[src/rtl/waves_pkg.sv]
// Shared types and constants for the wave generator datapath.
package waves_pkg;

  typedef logic signed [15:0] sample_t;

  localparam int unsigned FRAME_BITS          = 32;
  localparam int unsigned I2S_CLK_DIV_DEFAULT = 8;

endpackage

[src/rtl/i2s_sck_gen.sv]
// I2S bit-clock generator: divides clk down to SCK and flags each SCK falling edge.
// en low holds the divider and SCK in their reset state.
module i2s_sck_gen
  import waves_pkg::*;
#(
  parameter int unsigned CLK_DIV = I2S_CLK_DIV_DEFAULT
) (
  input  logic clk,
  input  logic rst_n,
  input  logic en,
  output logic i2s_sck,
  output logic fall_evt
);

  localparam int unsigned CNT_W = $clog2(CLK_DIV);
  localparam logic [CNT_W-1:0] CNT_MAX = CNT_W'(CLK_DIV - 1);

  logic [CNT_W-1:0] div_cnt;
  logic             wrap;

  assign wrap = (div_cnt == CNT_MAX);

  // Strobe coincides with the clk edge on which SCK goes 1->0.
  assign fall_evt = rst_n & en & wrap & i2s_sck;

  // Divider counter and SCK toggle register.
  always_ff @(posedge clk) begin
    if (!rst_n || !en) begin
      div_cnt <= '0;
      i2s_sck <= 1'b0;
    end else if (wrap) begin
      div_cnt <= '0;
      i2s_sck <= ~i2s_sck;
    end else begin
      div_cnt <= div_cnt + 1'b1;
    end
  end

endmodule

[src/rtl/i2s_tx_serializer.sv]
// Mono I2S transmitter: one holding register fed by valid/ready, each sample sent in
// both the left and right slots, MSB first. Defining I2S_LEFT_JUSTIFIED_EN switches
// from Philips timing (MSB one SCK after WS) to left-justified (MSB aligned with WS).
module i2s_tx_serializer
  import waves_pkg::*;
#(
  parameter int unsigned CLK_DIV  = I2S_CLK_DIV_DEFAULT,
  parameter int unsigned SAMPLE_W = 16
) (
  input  logic                       clk,
  input  logic                       rst_n,
  input  logic                       en,
  input  logic signed [SAMPLE_W-1:0] sample_in,
  input  logic                       sample_valid,
  output logic                       sample_ready,
  output logic                       i2s_sck,
  output logic                       i2s_ws,
  output logic                       i2s_sd,
  output logic                       underrun
);

  localparam int unsigned FRAME_W = 2 * SAMPLE_W;
  localparam int unsigned IDX_W   = $clog2(FRAME_W);

`ifdef I2S_LEFT_JUSTIFIED_EN
  localparam logic [IDX_W-1:0] LOAD_IDX   = IDX_W'(0);
  localparam logic [IDX_W-1:0] RELOAD_IDX = IDX_W'(SAMPLE_W);
`else
  localparam logic [IDX_W-1:0] LOAD_IDX   = IDX_W'(1);
  localparam logic [IDX_W-1:0] RELOAD_IDX = IDX_W'(SAMPLE_W + 1);
`endif

  logic                fall_evt;
  logic [IDX_W-1:0]    bit_idx;
  logic [IDX_W-1:0]    next_idx;
  logic [SAMPLE_W-1:0] hold_reg;
  logic                hold_full;
  logic [SAMPLE_W-1:0] last_sample;
  logic [SAMPLE_W-1:0] shift_reg;
  logic [SAMPLE_W-1:0] shift_next;
  logic                load_new;
  logic                reload;
  logic                xfer;

  i2s_sck_gen #(
    .CLK_DIV (CLK_DIV)
  ) u_sck_gen (
    .clk      (clk),
    .rst_n    (rst_n),
    .en       (en),
    .i2s_sck  (i2s_sck),
    .fall_evt (fall_evt)
  );

  assign sample_ready = ~hold_full;
  assign xfer         = sample_valid & sample_ready;
  assign next_idx     = (bit_idx == IDX_W'(FRAME_W - 1)) ? '0 : bit_idx + 1'b1;
  assign load_new     = fall_evt & (next_idx == LOAD_IDX);
  assign reload       = fall_evt & (next_idx == RELOAD_IDX);

  // Next shift-register contents for a fall event: fresh/repeated sample or plain shift.
  always_comb begin
    shift_next = shift_reg << 1;
    if (load_new) begin
      shift_next = hold_full ? hold_reg : last_sample;
    end else if (reload) begin
      shift_next = last_sample;
    end
  end

  // Holding and last-sample registers; they keep running while en is low.
  // The slot load sees hold_full before any same-edge transfer lands.
  always_ff @(posedge clk) begin
    if (!rst_n) begin
      hold_reg    <= '0;
      hold_full   <= 1'b0;
      last_sample <= '0;
    end else begin
      if (xfer) begin
        hold_reg  <= sample_in;
        hold_full <= 1'b1;
      end else if (load_new && hold_full) begin
        hold_full <= 1'b0;
      end
      if (load_new && hold_full) begin
        last_sample <= hold_reg;
      end
    end
  end

  // One-clk underrun pulse when a frame starts with the holding register empty.
  always_ff @(posedge clk) begin
    if (!rst_n) begin
      underrun <= 1'b0;
    end else begin
      underrun <= load_new & ~hold_full;
    end
  end

  // Frame position, WS and SD; all change on the SCK falling edge.
  always_ff @(posedge clk) begin
    if (!rst_n || !en) begin
      bit_idx   <= '0;
      shift_reg <= '0;
      i2s_ws    <= 1'b0;
      i2s_sd    <= 1'b0;
    end else if (fall_evt) begin
      bit_idx   <= next_idx;
      shift_reg <= shift_next;
      i2s_ws    <= (next_idx >= IDX_W'(SAMPLE_W));
      i2s_sd    <= shift_next[SAMPLE_W-1];
    end
  end

endmodule

[config.mk]
export PLATFORM = asap7
export DESIGN_NAME = i2s_tx_serializer
export DESIGN_NICKNAME = d
export VERILOG_FILES = /design/src/rtl/waves_pkg.sv /design/src/rtl/i2s_sck_gen.sv /design/src/rtl/i2s_tx_serializer.sv
export SDC_FILE = /design/constraint.sdc
export NUM_CORES = 1
export LEC_CHECK = 0
export ABC_AREA = 1
export BUFFER_PORTS_ARGS = -buffer_cell BUFx2_ASAP7_75t_R
export CORE_MARGIN = 1.5
export CORE_UTILIZATION = 30
export CORNER = BC
export CTS_CLUSTER_DIAMETER = 50
export DETAILED_ROUTE_END_ITERATION = 7
export PLACE_DENSITY_LB_ADDON = 0.12
export SLEW_MARGIN = 10
export SYNTH_ARGS = -nofsm -noshare
export SYNTH_HDL_FRONTEND = slang
export SYNTH_SLANG_ARGS = --single-unit
[constraint.sdc]
# times in ps, capacitances in fF
create_clock -name clk -period 270 [get_ports clk]
set_input_delay 0 -clock clk [delete_from_list [all_inputs] [get_ports clk]]
set_output_delay 0 -clock clk [all_outputs]
set_load 1 [all_outputs]
==> results of run 1 <==
==> worst paths after layout <==
check             slack [ps]        endpoint            from
setup reg to reg          28       hold_full      bit_idx[0]
setup / recovery          28       hold_full      bit_idx[0]
hold / removal             8    shift_reg[0]              en
hold reg to reg           35  last_sample[0]  last_sample[0]
==> metal layers <==
layer	wire length, um	global-route usage	share of wire
M2	404	0.109	0.48
M3	372	0.0798	0.44
M4	40	0.0138	0.047
M5	25	0.0193	0.030
M6	0	0	0
M7	0	0	0
==> logic make-up (layout without fill, tap and decap cells) <==
family / Yosys count / in the layout / share of synthesized area
flops: 59 / 59 / 0.373
compound gates: 117 / 117 / 0.286
buf+inv: 76 / 158 / 0.0973
simple gates: 102 / 102 / 0.244
==> synthesized netlist by cell type, drive strengths merged <==
cell     n
OA211   18
DFFHQN  59
OA21    25
AND2     2
AO32     1
OR4      1
AND3     4
INV     54
NAND3   11
OR2      1
BUF     22
AOI211   1
NOR2     6
AO21     5
NOR3    10
NAND2   67
AOI21   36
OAI21   31
==> timing repair <==
item	in CTS	in global routing
setup endpoints to repair	0	0
setup buffers	0	0
hold buffers	53	0
hold endpoints to repair	18	0
==> final cells by class <==
class / instances / area [sq um] / share of cell area
multi-input cells: 219 / 24.5 / 0.443
flip-flops and latches: 59 / 17.2 / 0.312
repair buffers: 88 / 6.69 / 0.121
well taps: 90 / 2.62 / 0.0476
inverters: 54 / 2.38 / 0.0431
clock buffers: 13 / 1.62 / 0.0293
clock inverters: 3 / 0.219 / 0.00396
==> power by group <==
group	internal (uW)	switching, uW
logic	36.3	31.8
clock network	152	131
registers	338	7.54
total	527	171
==> critical path, stage by stage (launching register included) <==
cell	delay, ps
DFFHQNx1	57
NAND2x2	24
NOR2x2	27
NAND3x2	20
AOI21x1	13
AO21x1	37
BUFx6f	25
AOI21x1	11
BUFx2	14
==> through the flow <==
step | instance area [sq um] | utilization | setup slack, ps
2_1_floorplan | 46.1 | - | 66.2
3_3_place_gp | 49.5 | 0.329 | 41.5
3_5_place_dp | 49.5 | 0.329 | 39.7
4_1_cts | 55.2 | 0.367 | 29.1
5_1_grt | 55.2 | 0.367 | 15.6
6_report | 55.2 | 0.367 | 27.8
==> results_dict.tcl, run 1 <==
set metrics [dict create \
    n_antenna_cell 0 \
    fin_cells 526 \
    vias 3027 \
    syn_area_per_cell_sq_um 0.130 \
    vias_per_cell 5.75 \
    grt_pass1_wl_um 1390 \
    first_pass_iters 4 \
    hold_slack_ps 8.20 \
    fill_cells 788 \
    final_common_cell "BUFx2" \
    maxCapViolCount 0 \
    die-area_sq_um 237 \
    synth_warnings 1 \
    hpwl_um 619 \
    yosys.area.top_type "DFFHQNx1" \
    finalHoldViolations 0 \
    p_leak_uw 0.0340 \
    final_cell_mix "BUFx2 (79), NAND2x1 (59), DFFHQNx1 (59)" \
    finalCritPeriodShare 0.897 \
    critPathRequiredTime_ps 309 \
    grt_pass1_vias 2878 \
    grt_util_all_layers 0.0454 \
    synth_top_area_share 0.373 \
    syn_nets 374 \
    arrival_ps 281 \
    cts_max_level 3 \
    drive_gt1_frac 0.372 \
    start_kind "register" \
    fin_crit_ps 242 \
    routed_wl_um 843 \
    cts_buffer_depth 2 \
    core_sq_um 150 \
    relSlewSlack 0.666 \
    final_nets 451 \
    die_h_um 15.4 \
    place_congestion 0.508 \
    clock_skew_ps 2.71 \
    cts-root-buf "BUFx4" \
    clkTransAtPathRegs_ps 16 \
    port_buffers 24 \
    cts_sinks 59 \
    ys_types 25 \
    slew_viol_final 0 \
    routedWlPerCell_um 1.60 \
    crit_fanout 11 \
    finalSetupViolations 0 \
    cts_tree "done" \
    outcome "finished, final reports clean" \
    ys_seq_elements 59 \
    path_class "reg -> reg" \
    io_pins 25 \
    syn_area_sq_um 46.1 \
    clock_latency_ps 46 \
    overflow 0 \
    total_power_uw 697 \
    drt-initial-drc-count 37 \
    ant_nets 0 \
    grt_max_degree 33 \
    dieWidth_um 15.4 \
    seq_area_frac_synth 0.373 \
    drc 0 \
    fin_setup_tns_ps 0 \
    max-vdd-ir-drop_mv 4.34 \
    p_per_area_nw_per_um2 12600 \
    num_rows 45 \
    hp-class "in -> reg" \
    max_freq_ghz 4.13 \
    numCtsBuffers 9 \
    synth_cells 354 \
    reg2regPathDepth 8 \
    synth_top_cells_by_area "DFFHQNx1 (37%), NAND2x1 (11%), AOI21x1 (9.1%), OAI21x1 (7.8%), OA21x2 (5.5%)" \
    tightest_slew_ps 107 \
    numPlacedInstances 457 \
    post_cts_resized 0 \
    min_path_cells 5 \
    rsz0062_at_grt "false" \
    area_growth_pct 19.6 \
    cp-end-kind "register" \
    start_util 0.307 \
]
(Power assumes the default switching activity.)
==> run 2, diff against run 1 <==
--- a/config.mk
+++ b/config.mk
@@ -5,7 +5,6 @@
 export SDC_FILE = /design/constraint.sdc
 export NUM_CORES = 1
 export LEC_CHECK = 0
-export ABC_AREA = 1
 export BUFFER_PORTS_ARGS = -buffer_cell BUFx2_ASAP7_75t_R
 export CORE_MARGIN = 1.5
 export CORE_UTILIZATION = 30
@@ -13,7 +12,8 @@
 export CTS_CLUSTER_DIAMETER = 50
 export DETAILED_ROUTE_END_ITERATION = 7
 export PLACE_DENSITY_LB_ADDON = 0.12
-export SLEW_MARGIN = 10
+export SKIP_CTS_REPAIR_TIMING = 1
+export SLEW_MARGIN = 20
 export SYNTH_ARGS = -nofsm -noshare
 export SYNTH_HDL_FRONTEND = slang
 export SYNTH_SLANG_ARGS = --single-unit
==> run 2 against run 1 <==
  * Combinational power up 2%
  * Sequential power up 1%
  * Utilization up 1.6 points
  * Synthesized area down 15%
  * Sequential cell count unchanged
  * Sequential share of layout area up 4.4 points
  * Power up 1.8%
  * Clock-buffer cell count up 2
  * Global-route usage up 0.18 points
  * Critical endpoint unchanged
  * Highest routed layer unchanged
==> results_dict.tcl, run 2 <==
set metrics [dict create \
    outcome "finished, final reports clean" \
    ys_types 24 \
    synth_flop_cell "DFFHQNx1" \
    syn_area_sq_um 39.2 \
    cp_num_buf_inv 1 \
    max_stage_delay_ps 55 \
    io_pins 25 \
    crit_family "simple AND/OR/NAND/NOR gates" \
    routedWlPerCell_um 1.83 \
    synth_top_area_share 0.438 \
    cts-root-buf "BUFx4" \
    num_rows 41 \
    vias 2789 \
    grt_pass1_wl_um 1240 \
    hpwl_um 518 \
    path_class "reg -> reg" \
    clock_latency_ps 45 \
    n_antenna_cell 0 \
    syn_area_per_cell_sq_um 0.146 \
    r2r-end "hold_full" \
    grt_util_m2 0.122 \
    path_cells "OR4x1 > XNOR2x1 > OR5x1 > OA211x2 > BUFx2" \
    syn_nets 289 \
    cts_sinks 59 \
    place_congestion 0.511 \
    final_cell_mix "BUFx2 (81), DFFHQNx1 (59), OA21x2 (32)" \
    critPathRequiredTime_ps 312 \
    routed_wl_um 790 \
    pre_cts_slack_ps 43.6 \
    finalHoldViolations 0 \
    fin_cells 432 \
    max-vdd-ir-drop_mv 2.85 \
    final_nets 366 \
    cp_num_cells 5 \
    fin_setup_tns_ps 0 \
    p_per_area_nw_per_um2 14700 \
    synth_cells 269 \
    grt_busiest_layer "M2" \
    reg2regPathDepth 5 \
    synth_most_common_cell "DFFHQNx1" \
    area_growth_pct 23.2 \
    synth_top_cells_by_area "DFFHQNx1 (44%), OA21x2 (8.3%), AOI221x1 (7.3%), OA211x2 (5.9%), OAI21x1 (5.4%)" \
    gr-usage-m3 0.0764 \
    core_sq_um 126 \
    start_kind "register" \
    die_h_um 14.4 \
    cts_buffer_depth 2 \
    hp-class "in -> reg" \
    clkTransAtPathRegs_ps 15 \
    finalCritPeriodShare 0.854 \
    max_freq_ghz 4.34 \
    drt-initial-drc-count 35 \
    use_m4 0.0193 \
    drive_gt1_frac 0.511 \
    finalSetupViolations 0 \
    clock_skew_ps 2.35 \
    final_common_cell "BUFx2" \
    die-area_sq_um 208 \
    cts_tree "done" \
    tightest_slew_ps 92.9 \
    ant_nets 0 \
    p_leak_uw 0.0295 \
    overflow 0 \
    numCtsBuffers 9 \
    port_buffers 24 \
    critPathLaunch "bit_idx[0]" \
    start_util 0.311 \
    rsz0062_at_grt "false" \
    yosys.area.top_type "DFFHQNx1" \
    dieWidth_um 14.4 \
    grt_util_all_layers 0.0472 \
    crit_fanout 8 \
    first_pass_iters 2 \
    fin_ws_ps 39.5 \
    maxCapViolCount 0 \
    drc 0 \
    hold_slack_ps 1.86 \
    reg2reg_from "bit_idx[0]" \
    cts_max_level 3 \
    slew_viol_final 0 \
    ys_seq_elements 59 \
    arrival_ps 272 \
    seq_area_frac_synth 0.438 \
    numPlacedInstances 362 \
    fin_crit_ps 230 \
    synth_commonest_cells "DFFHQNx1 (59), OA21x2 (32), NAND2x1 (23)" \
    relSlewSlack 0.710 \
    synth_warnings 1 \
    grt_max_degree 31 \
    grt_pass1_vias 2419 \
    vias_per_cell 6.46 \
    critPathSlowestCell "OR5x1" \
    cp-end-kind "register" \
    synthArstFlopShare 0 \
    r2r_setup_slack_ps 40 \
    crit_end "hold_full" \
]
run 2: report_power, final:
| part | leakage, uW | internal [uW] | switching, uW | total (uW) |
|---|---|---|---|---|
| Sequential | 0.00966 | 339 | 11.0 | 350 |
| Combinational | 0.0183 | 40.7 | 28.7 | 69.4 |
| Clock | 0.00154 | 172 | 119 | 291 |
run 2: cell families (layout without fill, tap and decap cells):
| kind of cell | Yosys count | after routing | share of synthesized area |
|---|---|---|---|
| AND/OR/NAND/NOR | 90 | 90 | 0.210 |
| XOR/XNOR | 4 | 4 | 0.0167 |
| flip-flops | 59 | 59 | 0.438 |
| buffers and inverters | 30 | 111 | 0.0565 |
| AO/OA/AOI/OAI | 86 | 86 | 0.278 |
run 2: final cells by class:
cell class / count / area [sq um]
inverter: 7 / 0.306
timing repair buffer: 89 / 6.75
clock buffer: 15 / 1.88
multi-input combinational: 180 / 19.8
tap: 82 / 2.39
fill: 603 / 77.8
sequential: 59 / 17.2
run 2: worst min-delay path by stage:
stage,startpoint,to,slack [ps],cells past startpoint
after floorplan,en,u_sck_gen.div_cnt[0],0.6,1
after global placement,en,u_sck_gen.div_cnt[0],14,2
after detailed placement,en,u_sck_gen.div_cnt[0],14,2
after CTS,en,u_sck_gen.div_cnt[0],-35,2
after global routing,en,u_sck_gen.div_cnt[0],1,5
final,en,u_sck_gen.div_cnt[0],2,5
run 2: tightest hold or removal path: cells and delay by family:
kind                   cells  cell delay, ps
buffers and inverters      4              48
AND/OR/NAND/NOR            1              11
run 2: metrics by stage:
step	area (sq um)	utilization	total power, uW
4_1_cts	44.3	0.352	695
6_report	48.3	0.383	710
2_1_floorplan	39.2	-	399
5_1_grt	48.3	0.383	728
3_3_place_gp	42.5	0.337	411
3_5_place_dp	42.5	0.337	411
run 2: metal layers:
metal	vias up	wire length, um	share of wire
M1	1134	-	-
M2	1550	383	0.48
M3	92	336	0.43
M4	13	51	0.065
M5	0	19	0.024
M6	0	0	0
M7	-	0	0
